===== config.mk =====
export PLATFORM = asap7
export DESIGN_NAME = alarm_sequencer
export DESIGN_NICKNAME = d
export VERILOG_FILES = /design/src/rtl/alarm_pkg.sv /design/src/rtl/alarm_sequencer_in_sync.sv /design/src/rtl/alarm_sequencer.sv
export SDC_FILE = /design/constraint.sdc
export NUM_CORES = 1
export LEC_CHECK = 0
export BUFFER_PORTS_ARGS = -buffer_cell BUFx4_ASAP7_75t_R
export CAP_MARGIN = 20
export CORE_MARGIN = 1
export CORE_UTILIZATION = 57
export CORNER = BC
export DETAILED_ROUTE_END_ITERATION = 8
export PLACE_DENSITY = 0.79
export SYNTH_ARGS = -nofsm -noshare
export SYNTH_HDL_FRONTEND = slang
export SYNTH_SLANG_ARGS = --single-unit

===== constraint.sdc =====
# times in ps, capacitances in fF
create_clock -name clk -period 190 [get_ports clk]
set_input_delay 38 -clock clk [delete_from_list [all_inputs] [get_ports clk]]
set_output_delay 38 -clock clk [all_outputs]
set_load 2 [all_outputs]

===== src/rtl/alarm_pkg.sv =====
// Shared types for the alarm sequencer: state encoding and output decode.
package alarm_pkg;

    // 3-bit state encoding, also driven onto the debug/LED state port.
    typedef enum logic [2:0] {
        ST_DISARMED = 3'd0,
        ST_ARMING   = 3'd1,
        ST_ARMED    = 3'd2,
        ST_ENTRY    = 3'd3,
        ST_ALARM    = 3'd4
    } state_e;

    // Status flags derived purely from a state value.
    typedef struct packed {
        logic alarm;
        logic armed;
        logic pending;
    } status_t;

    // Map a state to its siren / armed / delay-running flags.
    function automatic status_t decode_status(state_e s);
        status_t st;
        st.alarm   = (s == ST_ALARM);
        st.armed   = (s == ST_ARMED)  || (s == ST_ENTRY);
        st.pending = (s == ST_ARMING) || (s == ST_ENTRY);
        return st;
    endfunction

endpackage


===== src/rtl/alarm_sequencer_in_sync.sv =====
// Two-flop synchroniser for one asynchronous board input, with a rising-edge
// pulse taken from the synchronised level and one extra history flop.
module in_sync (
    input  logic clk,
    input  logic rst_n,
    input  logic din,
    output logic dout,
    output logic rise
);

    logic s1;
    logic s2;
    logic s2_d;

    // Synchronise the raw input and keep one cycle of history for edge detect.
    always_ff @(posedge clk or negedge rst_n) begin
        if (!rst_n) begin
            s1   <= 1'b0;
            s2   <= 1'b0;
            s2_d <= 1'b0;
        end else begin
            s1   <= din;
            s2   <= s1;
            s2_d <= s2;
        end
    end

    assign dout = s2;
    assign rise = s2 & ~s2_d;

endmodule


===== src/rtl/alarm_sequencer.sv =====
// Door/key/sensor/panic alarm controller. Inputs are synchronised, the key is
// edge-detected, and a single shared counter times the exit delay, entry delay
// and alarm hold. All outputs are registered decodes of the next state so they
// move in the same cycle as the state register.
module alarm_sequencer
    import alarm_pkg::*;
#(
    parameter int CNT_W      = 8,
    parameter int EXIT_DLY   = 4,
    parameter int ENTRY_DLY  = 6,
    parameter int ALARM_HOLD = 8,
    parameter bit AUTO_REARM = 1'b0
) (
    input  logic       clk,
    input  logic       rst_n,
    input  logic       D,
    input  logic       K,
    input  logic       S,
    input  logic       B,
    output logic       A,
    output logic       armed,
    output logic       pending,
    output logic [2:0] state
);

    // Each timed state loads DLY-1 and expires when the counter reads zero,
    // so it lasts exactly DLY cycles.
    localparam logic [CNT_W-1:0] EXIT_LD  = CNT_W'(EXIT_DLY - 1);
    localparam logic [CNT_W-1:0] ENTRY_LD = CNT_W'(ENTRY_DLY - 1);
    localparam logic [CNT_W-1:0] HOLD_LD  = CNT_W'(ALARM_HOLD - 1);
    localparam logic [CNT_W-1:0] ONE      = CNT_W'(1);

    logic       d_s;
    logic       s_s;
    logic       b_s;
    logic       kr;
    logic       k_sync_unused;
    logic [2:0] rise_unused;

    state_e           state_q;
    state_e           state_d;
    logic [CNT_W-1:0] cnt_q;
    logic [CNT_W-1:0] cnt_d;
    status_t          nxt_status;

    in_sync u_sync_d (.clk(clk), .rst_n(rst_n), .din(D), .dout(d_s),           .rise(rise_unused[0]));
    in_sync u_sync_k (.clk(clk), .rst_n(rst_n), .din(K), .dout(k_sync_unused), .rise(kr));
    in_sync u_sync_s (.clk(clk), .rst_n(rst_n), .din(S), .dout(s_s),           .rise(rise_unused[1]));
    in_sync u_sync_b (.clk(clk), .rst_n(rst_n), .din(B), .dout(b_s),           .rise(rise_unused[2]));

    // Next-state and counter: priority within each state is panic, intrusion,
    // key, then door/expiry.
    always_comb begin
        state_d = state_q;
        cnt_d   = cnt_q;
        case (state_q)
            ST_DISARMED: begin
                if (b_s) begin
                    state_d = ST_ALARM;
                    cnt_d   = HOLD_LD;
                end else if (kr) begin
                    state_d = ST_ARMING;
                    cnt_d   = EXIT_LD;
                end
            end
            ST_ARMING: begin
                // Door and sensor are deliberately ignored during exit delay.
                if (b_s) begin
                    state_d = ST_ALARM;
                    cnt_d   = HOLD_LD;
                end else if (kr) begin
                    state_d = ST_DISARMED;
                    cnt_d   = '0;
                end else if (cnt_q == '0) begin
                    state_d = ST_ARMED;
                end else begin
                    cnt_d = cnt_q - ONE;
                end
            end
            ST_ARMED: begin
                if (b_s || s_s) begin
                    state_d = ST_ALARM;
                    cnt_d   = HOLD_LD;
                end else if (kr) begin
                    state_d = ST_DISARMED;
                    cnt_d   = '0;
                end else if (d_s) begin
                    state_d = ST_ENTRY;
                    cnt_d   = ENTRY_LD;
                end
            end
            ST_ENTRY: begin
                if (b_s || s_s) begin
                    state_d = ST_ALARM;
                    cnt_d   = HOLD_LD;
                end else if (kr) begin
                    state_d = ST_DISARMED;
                    cnt_d   = '0;
                end else if (cnt_q == '0) begin
                    state_d = ST_ALARM;
                    cnt_d   = HOLD_LD;
                end else begin
                    cnt_d = cnt_q - ONE;
                end
            end
            ST_ALARM: begin
                // Panic held while already alarming does not restart the hold;
                // without auto-rearm the counter parks at zero.
                if (kr) begin
                    state_d = ST_DISARMED;
                    cnt_d   = '0;
                end else if (cnt_q == '0) begin
                    if (AUTO_REARM) begin
                        state_d = ST_ARMED;
                    end
                end else begin
                    cnt_d = cnt_q - ONE;
                end
            end
            default: begin
                state_d = ST_DISARMED;
                cnt_d   = '0;
            end
        endcase
    end

    assign nxt_status = decode_status(state_d);

    // State, counter and registered output decode; reset clears the siren at once.
    always_ff @(posedge clk or negedge rst_n) begin
        if (!rst_n) begin
            state_q <= ST_DISARMED;
            cnt_q   <= '0;
            A       <= 1'b0;
            armed   <= 1'b0;
            pending <= 1'b0;
        end else begin
            state_q <= state_d;
            cnt_q   <= cnt_d;
            A       <= nxt_status.alarm;
            armed   <= nxt_status.armed;
            pending <= nxt_status.pending;
        end
    end

    assign state = state_q;

endmodule


# Word-level counts from Yosys, hierarchy flattened
# Cells that the tools add are included.
# W data, S select, Z words.
# word_totals
reg_bits,23
in_bits,6
elab_cells,58
# classes
addsub,1
n_eq_ne,10
muxes,25
bitwise,2
reduce_logical,6
# op_table
cell,count
$mux W8,11
$pmux W8 S5,1
$mux W3,12
$pmux W3 S5,1
$eq A3 B2 Y1 const B,4
$logic_not A8 Y1,1
$sub A8 B1 Y8 const B,1
$eq A3 B1 Y1 const B,2
$eq A3 B3 Y1 const B,2
$ne A4 B3 Y1 const B,1
$logic_not A3 Y1,1
$logic_or A1 B1 Y1,3
$ne A3 B2 Y1 const B,1
$reduce_and A2 Y1,1
$and A1 B1 Y1,1
$not A1 Y1,1

# Depth between registers and ports, before layout
# Gate-level depths: netlist of run 1.
# logic_depth
ltp_word,7
mapped_depth,6
ltp_nobuf,5

# Modules after synthesis
# From an unflattened synthesis of run 1, not the netlist that was laid out.
# hier_totals
hier_cells,116
area_unflattened_um2,17.860
# modules_own_cells
mod,instances,cells_each,area_each_um2,seq_area_each_um2
alarm_sequencer,1,88,12.028,4.170
in_sync,4,7,1.458,1.137

# Worst setup path before layout of run 1
# Ideal clock, no wire load.
# synth_timing
kind,reg2reg
startpoint,"reg, netlist name armed"
endpoint,reg cnt_q[5]
t_arrival_ps,166.5
slack_ps,18.0
path_stages_with_launch,6
path_buffers,0
period_less_slack_ps,172.0
cell_sequence,DFFASRHQNx1 > AND2x4 > OA211x2 > AO21x2 > AO32x1 > AO21x1
# synth_lines
item,line_no,source
to (signal assigned),alarm_sequencer.sv:139,cnt_q <= cnt_d;
to (decl),alarm_sequencer.sv:42,logic [CNT_W-1:0] cnt_q;

==> run summary, run 1 <==
Status: complete, no violations
CTS Buf Count: 3
Final hold violation count: 0
Final GP Congestion: 0.509
Leakage power: 0.00921 uW
Relative slew slack: 0.847
Average cell area after synthesis: 0.147 um^2
Port buffer count: 11
CP Max Fanout: 7
Slew at the pin closest to its max-slew limit: 49.0 ps
Vias in the first global route: 1035
1st-pass router iterations: 2
R2r endpoint: cnt_q[5]$_DFFE_PN0P_
First-pass GRT wire length: 444 um
Startpoint Class: register
Seq/Total Area, Yosys: 0.500
Count leader, synth: DFFASRHQNx1
Initial Util: 0.614
Endpoints failing setup: 0
Post-synth top cells: DFFASRHQNx1 (20), INVx1 (16), AO21x1 (11), AND2x2 (7), AND3x1 (5)
Setup Slack @ Placement: 13.9 ps
CP max-delay cell: DFFASRHQNx1
CP top delay family: buffers and inverters
Top post-synthesis cells by area: DFFASRHQNx1 (50%), AO21x1 (6.4%), INVx1 (4.6%)
Crit path buf inv count: 4
Starting DRC count in detailed routing: 31
CTS sink cnt: 20
CTS HTree Levels: 1
Flops & latches, synth: 20
Hold Crit Endpoint: u_sync_d.s1$_DFF_PN0_
Int Power: 364 uW
Cell Pwr Density: 31800 nW/um^2
Clock latency on the worst-skew pair: 34 ps
M4 Wirelength: 27 um
Final #Nets: 148
NetSw: 233 uW
Post-CTS resize count: 0
FP Rows: 18
DRC: 0
Die X: 7.16 um
Die area: 51.2 um^2
Min setup slack post-route: 5.15 ps
Cell count after synthesis: 103
Fraction of the cycle the final worst path needs: 0.973
Switching share of power: 0.391
Area grow syn2layout: 24.0%
Max IR drop VDD: 15000 uV
Total wire length after detailed routing: 254 um
Wl on M2: 91 um
Critical path type: register to output pin
Crit-path cells: BUFx3 > INVx2 > BUFx3 > BUFx4
DPL Wire Length: 202 um
Yosys cell types: 28
Final Max Tran Viols: 0
Warnings, synthesis: 1
Critical Path End Type: output pin
Worst r2r path cells: 4
Final core occ: 0.761
Clock network power share: 0.125
Critical Path RT: 152 ps
Hold_sp: D
Most used cell, CP: BUFx3
Layout cell share with drive strength beyond 1: 0.326
Max Cap Violations: 0
Antenna cells: 0
Fmax: 5410 MHz
Avg WL per Cell: 1.44 um
CTS clk-pin slew, worst paths: 26 ps
Final worst path period need: 185 ps
Clock Root Buffer: BUFx2
Global route overflow: 0
Height of the die: 7.16 um
DRT antenna net count: 0
Dominant cell type by area after synthesis: DFFASRHQNx1
Cell area after synthesis: 15.1 um^2
Hold WS: 4.11 ps
Max clock buf depth: 2
Yosys top cell area share: 0.500
Via/cell ratio: 6.14
Core ar.: 24.7 um^2
Total track usage: 0.0677
CP max stage delay: 46 ps
Total power: 597 uW
RSZ-0062 raised after global routing: false
Worst reg-to-reg setup slack: 7 ps
Worst EP arrival: 147 ps
Vias after detailed routing: 1086
Hold crit path type: input port to register
I/O Pins: 12
Comb pwr share: 0.531
Worst Hold Depth: 1
CTS tree: built
Layout Skew: 2.69 ps
Most used DFF post-synth: DFFASRHQNx1
Post-synthesis async set-or-reset flop share: 1.00
Largest net degree at the start of global routing: 21
TNS Setup: 0 ps
Sequential Power Share: 0.343
Detail Route M3 WL: 127 um
Critical R2R Launch: A$_DFF_PN0_
-- power by group through the flow --
stage          sequential (uW)  clock, uW  combinational [uW]
2_1_floorplan              214          0                 245
3_3_place_gp               209          0                 311
3_5_place_dp               209          0                 313
4_1_cts                    205       76.1                 316
5_1_grt                    207       80.5                 330
6_report                   205       74.9                 317
-- layout make-up --
class	count	area, um^2
tie	20	0.875
inverter	19	0.875
sequential	20	7.58
fill	126	5.89
tap	36	1.05
clock inverter	1	0.0729
clock buffer	3	0.219
multi-input combinational	59	6.28
timing repair buffer	19	1.82
-- worst reg2reg max path, stage by stage, from the launching register on --
cell	delay, ps
DFFASRHQNx1	63
OA211x2	43
AND3x1	28
AO32x1	30
AO21x1	16
-- how the worst max path moves through the flow --
| stage | from | to | slack, ps | depth (start not counted) |
|---|---|---|---|---|
| CTS | pending$_DFF_PN0_ | state[0] | 5 | 4 |
| detailed placement | A$_DFF_PN0_ | cnt_q[5]$_DFFE_PN0P_ | 14 | 4 |
| global route | pending$_DFF_PN0_ | state[0] | 0.2 | 4 |
| global placement | A$_DFF_PN0_ | cnt_q[3]$_DFFE_PN0P_ | 15 | 4 |
| finish | pending$_DFF_PN0_ | state[0] | 5 | 4 |
| floorplan | armed$_DFF_PN0_ | cnt_q[5]$_DFFE_PN0P_ | 18 | 5 |
-- routing by layer --
metal | vias to the layer above | track usage | share of wire
M4 | 12 | 0.0215 | 0.11
M1 | 406 | - | -
M6 | 0 | 0 | 0
M5 | 0 | 0.0262 | 0.031
M3 | 81 | 0.139 | 0.50
M2 | 587 | 0.145 | 0.36
M7 | - | 0 | 0
-- what timing repair did --
action | CTS | global route
hold buffers | 0 | 0
setup buffers | 1 | 0
hold endpoints to repair | 0 | 0
endpoints found under the setup margin | 2 | 0
-- cells by family after synthesis --
| kind of cell | Yosys count | share of synthesized area |
|---|---|---|
| simple gates | 28 | 0.191 |
| xor+xnor | 1 | 0.0115 |
| flops | 20 | 0.500 |
| buf+inv | 23 | 0.0818 |
| other cells | 1 | 0.00289 |
| compound gates | 30 | 0.213 |
-- cell usage in the layout (no fill, tap or decap) --
master        n
AND2x2        7
AND2x4        1
AND3x1        5
AND4x1        1
AND4x2        1
AND5x1        2
AO21x1       11
AO21x2        1
AO221x1       2
AO22x1        3
AO32x1        4
AOI21x1       1
BUFx2         3
BUFx3         8
BUFx4        11
DFFASRHQNx1  20
INVx1        16
INVx2         3
INVx3         1
NAND2x1       3
NAND3x1       1
NAND3x2       1
NOR2x1        2
OA211x2       4
OA21x2        3
OAI21x1       1
OR2x2         2
OR3x1         2
TIEHIx1      20
XOR2x1        1
-- sequential cells by signal (all words and copies together) (netlist names) --
signal / flops
u_sync_b.s1: 1
u_sync_k.dout: 1
u_sync_d.dout: 1
u_sync_s.s1: 1
u_sync_k.s2_d: 1
u_sync_k.s1: 1
u_sync_s.dout: 1
u_sync_b.dout: 1
u_sync_d.s1: 1
armed: 1
cnt_q: 8
A: 1
pending: 1
-- metrics by stage --
step | instance area (um^2) | cells
floorplan | 16.0 | 122
global placement | 18.4 | 172
detailed placement | 18.4 | 172
CTS | 18.8 | 177
global route | 18.8 | 177
finish | 18.8 | 177
(Power assumes the default switching activity.)
==> run 2, diff against run 1 <==
- BUFFER_PORTS_ARGS: -buffer_cell BUFx4_ASAP7_75t_R -> not set
- CORE_UTILIZATION: 57 -> 58
- DONT_BUFFER_PORTS: not set -> 1
- PLACE_DENSITY: 0.79 -> 0.76
==> run 2 against run 1 <==
Compared with the run above: combinational power is essentially flat; count of clock-buffer cells in the layout is the same; maximum frequency shrank 0.91%; cell area shrank 1.7%; hold slack gained 2.9 ps; largest cell class unchanged; utilization shrank 1.3 points; first-iteration DRC count grew 26%.
==> run summary, run 2 (synthesis results as in run 1) <==
Status: complete, no violations
Worst EP arrival: 217 ps (+71 ps)
Total power: 597 uW (about the same)
Fillers: 118 (-6.3%)
Starting DRC count in detailed routing: 39 (+26%)
First-pass GRT wire length: 430 um (-3.2%)
Fmax: 5360 MHz (-0.91%)
Vias in the first global route: 984 (-4.9%)
Relative slew slack: 0.808 (-0.0386)
Core ar.: 24.7 um^2 (unchanged)
Max IR drop VDD: 15800 uV (+5.5%)
Clock latency on the worst-skew pair: 35 ps (about the same)
Final worst path period need: 187 ps (+1.70 ps)
Hold crit path type: input port to async pin
1st-pass router iterations: 2 (unchanged)
CTS Buf Count: 3 (unchanged)
CP Max Fanout: 7 (unchanged)
Max FFs per register: 8 (unchanged)
CTS clk-pin slew, worst paths: 27 ps (about the same)
Area grow syn2layout: 21.8%
Layout cell share with drive strength beyond 1: 0.321 (-0.00481)
I/O Pins: 12 (unchanged)
Final GP Congestion: 0.495 (-2.8%)
Fraction of the cycle the final worst path needs: 0.982 (+0.00892)
Port buffer count: 0 (-11)
Final #Nets: 147 (-0.68%)
Antenna cells: 0 (unchanged)
Vias after detailed routing: 1068 (-1.7%)
DPL Wire Length: 185 um (-8.5%)
Avg WL per Cell: 1.44 um (+0.57%)
Die area: 50.6 um^2 (-1.3%)
CTS tree: built
Max Cap Violations: 0 (unchanged)
Die X: 7.11 um (-0.63%)
Leakage power: 0.00868 uW (-5.7%)
Via/cell ratio: 6.07 (-1.1%)
Final Max Tran Viols: 0 (unchanged)
Final hold violation count: 0 (unchanged)
Startpoint Class: register
Layout Skew: 3.58 ps (+0.889 ps)
Crit path buf inv count: 0 (-4)
Register bank with the most flops: cnt_q
Slew at the pin closest to its max-slew limit: 61.4 ps (+12.3 ps)
Endpoints failing setup: 0 (unchanged)
# placed instances: 161 (-6.4%)
CTS sink cnt: 20 (unchanged)
Critical Path RT: 221 ps (+69 ps)
Total wire length after detailed routing: 254 um (unchanged)
CTS HTree Levels: 1 (unchanged)
Most frequent cells in the layout: DFFASRHQNx1 (20), TIEHIx1 (20), INVx1 (16)
RSZ-0062 raised after global routing: false
Crit-path cells: AND2x4 > OA211x2 > AO21x2 > AO21x1 > AO32x1
Largest net degree at the start of global routing: 21 (unchanged)
CP top delay family: compound AO/OA/AOI/OAI gates
DRT antenna net count: 0 (unchanged)
Global route overflow: 0 (unchanged)
Initial Util: 0.614 (unchanged)
Max clock buf depth: 2 (unchanged)
Cell Pwr Density: 32300 nW/um^2 (+1.8%)
TNS Setup: 0 ps (unchanged)
Total track usage: 0.0664 (-0.00133)
DRC: 0 (unchanged)
Finished Layout Cells: 176 (-0.56%)
Clock Root Buffer: BUFx2
Critical Path End Type: register
Post-CTS resize count: 0 (unchanged)
FP Rows: 18 (unchanged)
Critical path type: register to register
CP max-delay cell: DFFASRHQNx1
CP max stage delay: 64 ps (+18 ps)
Height of the die: 7.11 um (-0.63%)
run 2: path summary, 6_finish.rpt:
check	from	endpoint	slack [ps]	cells after the start
worst max-delay path	armed$_DFF_PN0_	cnt_q[3]$_DFFE_PN0P_	3	5
worst min-delay path	rst_n	u_sync_b.dout$_DFF_PN0_	7	1
worst max register to register	armed$_DFF_PN0_	cnt_q[3]$_DFFE_PN0P_	3	5
worst min register to register	u_sync_b.s1$_DFF_PN0_	u_sync_b.dout$_DFF_PN0_	32	1
max in group asynchronous	rst_n	cnt_q[3]$_DFFE_PN0P_	168	1
min in group clk	D	u_sync_d.s1$_DFF_PN0_	11	2
run 2: repair_timing:
item / CTS / global route
hold endpoints to repair: 24 / 0
hold buffers: 9 / 0
endpoints found under the setup margin: 0 / 2
setup buffers: 0 / 2
run 2: metal layers:
layer	global-route usage	vias to the layer above	wire length, um
M2	0.140	585	86
M5	0.0102	0	3
M1	-	403	-
M7	0	-	0
M3	0.147	72	136
M4	0.0242	8	28
M6	0	0	0
run 2: worst reg2reg max path: stages, from the launching register on:
cell,delay (ps)
DFFASRHQNx1,64
AND2x4,26
OA211x2,27
AO21x2,26
AO21x1,17
AO32x1,22
run 2: final cells by class:
cell class	instances	area, um^2	share of cell area
well taps	36	1.05	0.0569
tie cells	20	0.875	0.0474
repair buffers	18	1.50	0.0814
clock buffers	3	0.219	0.0118
clock inverters	1	0.0729	0.00395
inverters	19	0.875	0.0474
multi-input cells	59	6.28	0.340
flip-flops and latches	20	7.58	0.411
run 2: report_power, final:
part / switching [uW] / internal [uW] / total, uW
Clock: 50.6 / 24.5 / 75.1
Sequential: 28.4 / 176 / 204
Combinational: 157 / 161 / 318
run 2: through the flow:
step | hold slack (ps) | cell area (um^2) | utilization | worst slack (ps)
2_1_floorplan | 21.1 | 16.0 | - | 18.0
5_1_grt | 6.82 | 18.5 | 0.748 | 0.987
3_5_place_dp | 21.4 | 17.3 | 0.703 | 7.09
3_3_place_gp | 21.4 | 17.3 | 0.703 | 8.63
4_1_cts | 7.53 | 18.3 | 0.741 | 1.93
6_report | 6.99 | 18.5 | 0.748 | 3.45
==> run 3, diff against run 2 <==
- CORE_UTILIZATION: 58 -> 60
- PLACE_DENSITY: 0.76 -> 0.78
==> run 3 against run 2 <==
Compared with the run above: critical path type unchanged; power is 1.1% lower; largest cell class unchanged; clock skew is 0.065 ps lower; largest power group unchanged; highest routed layer unchanged; cell area is 0.47% higher.
==> run summary, run 3 (synthesis results as in run 1) <==
Avg WL per Cell: 1.42 um (-1.3%)
Final #Nets: 148 (+0.68%)
Relative slew slack: 0.804 (-0.00402)
CP max-delay cell: DFFASRHQNx1
Fraction of the cycle the final worst path needs: 0.953 (-0.0292)
Hold WS: 7.88 ps (+0.882 ps)
Levels on crit path: 6 (+1)
Layout cell share with drive strength beyond 1: 0.326 (+0.00481)
Startpoint Class: register
Endpoints failing setup: 0 (unchanged)
FP Rows: 18 (unchanged)
Height of the die: 7.02 um (-1.2%)
Final GP Congestion: 0.533 (+7.6%)
R2r endpoint: cnt_q[0]$_DFFE_PN0P_
Slew at the pin closest to its max-slew limit: 62.6 ps (+1.29 ps)
RSZ-0062 raised after global routing: false
Area grow syn2layout: 22.4%
Die area: 49.3 um^2 (-2.4%)
CP top delay family: compound AO/OA/AOI/OAI gates
Crit path to: cnt_q[0]$_DFFE_PN0P_
Initial Util: 0.627 (+0.0134)
Final worst path period need: 181 ps (-5.54 ps)
Core ar.: 24.1 um^2 (-2.1%)
Total track usage: 0.0699 (+0.00354)
Die X: 7.02 um (-1.2%)
Crit-path cells: BUFx3 > INVx2 > OA211x2 > AO32x1 > AO221x1 > OA21x2
Via/cell ratio: 5.83 (-3.9%)
Global route overflow: 0 (unchanged)
Worst r2r path cells: 6 (+1)
Min setup slack post-route: 9.00 ps (+5.54 ps)
Critical Path RT: 212 ps (-9 ps)
Total power: 591 uW (-1.1%)
Max IR drop VDD: 14700 uV (-7.3%)
Max clock buf depth: 2 (unchanged)
Starting DRC count in detailed routing: 21 (-46%)
Fmax: 5520 MHz (+3.1%)
Layout Skew: 3.51 ps (-0.0653 ps)
1st-pass router iterations: 4 (+2)
CP Max Fanout: 5 (-2)
CTS clk-pin slew, worst paths: 27 ps (about the same)
Total wire length after detailed routing: 252 um (-0.79%)
Vias after detailed routing: 1032 (-3.4%)
Hold crit path type: input port to async pin
Clock latency on the worst-skew pair: 35 ps (about the same)
Post-CTS resize count: 0 (unchanged)
Final core occ: 0.768 (+0.0199)
Status: complete, no violations
Register bank with the most flops: cnt_q
CP startpoint: armed$_DFF_PN0_
DRC: 0 (unchanged)
Setup Slack @ Placement: 10.1 ps (+3.06 ps)
First-pass GRT wire length: 442 um (+2.8%)
Cell Pwr Density: 31800 nW/um^2 (-1.6%)
Final hold violation count: 0 (unchanged)
Final Max Tran Viols: 0 (unchanged)
Antenna cells: 0 (unchanged)
Crit path buf inv count: 2 (+2)
Largest net degree at the start of global routing: 21 (unchanged)
TNS Setup: 0 ps (unchanged)
CTS Buf Count: 3 (unchanged)
CTS sink cnt: 20 (unchanged)
Worst reg-to-reg setup slack: 9 ps (+6 ps)
Critical Path End Type: register
Port buffer count: 0 (unchanged)
Critical path type: register to register
DPL Wire Length: 192 um (+4.0%)
Vias in the first global route: 1045 (+6.2%)
Max FFs per register: 8 (unchanged)
Critical R2R Launch: armed$_DFF_PN0_
CP max stage delay: 55 ps (-9 ps)
CTS tree: built
Clock Root Buffer: BUFx2
Max Cap Violations: 0 (unchanged)
Most frequent cells in the layout: DFFASRHQNx1 (20), TIEHIx1 (20), INVx1 (16)
Worst EP arrival: 203 ps (-15 ps)
Fillers: 127 (+7.6%)
Leakage power: 0.00893 uW (+2.9%)
CTS HTree Levels: 1 (unchanged)
DRT antenna net count: 0 (unchanged)
I/O Pins: 12 (unchanged)
==> run 3: area by class of cell <==
class,count,area (um^2),area share
clock buffers,3,0.219,0.0118
tie cells,20,0.875,0.0472
clock inverters,1,0.0729,0.00393
flip-flops and latches,20,7.58,0.409
well taps,36,1.05,0.0566
multi-input cells,59,6.28,0.339
inverters,19,0.875,0.0472
repair buffers,19,1.59,0.0857
==> run 3: power by group <==
group          internal, uW  switching (uW)
clock network          24.5            50.7
logic                   157             155
registers               176            27.7
total                   357             233
==> run 3: per-stage QoR <==
step                std cells  instance area [um^2]
floorplan                 122                  16.0
detailed placement        163                  17.5
CTS                       176                  18.5
global route              177                  18.5
global placement          163                  17.5
finish                    177                  18.5
==> run 3: routing by layer <==
metal	global-route usage	wire, um
M7	0	0
M6	0	0
M5	0.0181	5
M4	0.0253	24
M3	0.157	135
M2	0.139	86
==> run 3: worst min path at each step <==
stage / start / end / slack (ps) / cells past startpoint
global placement: rst_n / cnt_q[2]$_DFFE_PN0P_ / 21 / 0
detailed placement: rst_n / cnt_q[2]$_DFFE_PN0P_ / 21 / 0
global route: rst_n / A$_DFF_PN0_ / 5 / 1
finish: rst_n / u_sync_k.dout$_DFF_PN0_ / 8 / 1
floorplan: rst_n / A$_DFF_PN0_ / 21 / 0
CTS: rst_n / cnt_q[1]$_DFFE_PN0P_ / 8 / 1
==> run 3: worst register-to-register path, stage by stage (launching register included) <==
cell         delay, ps
DFFASRHQNx1         55
BUFx3               21
INVx2                6
OA211x2             24
AO32x1              25
AO221x1             21
OA21x2              16
==> run 3: repair_timing <==
action,CTS,global route
setup endpoints to repair,0,2
hold endpoints to repair,24,0
setup buffers,0,1
hold buffers,9,0
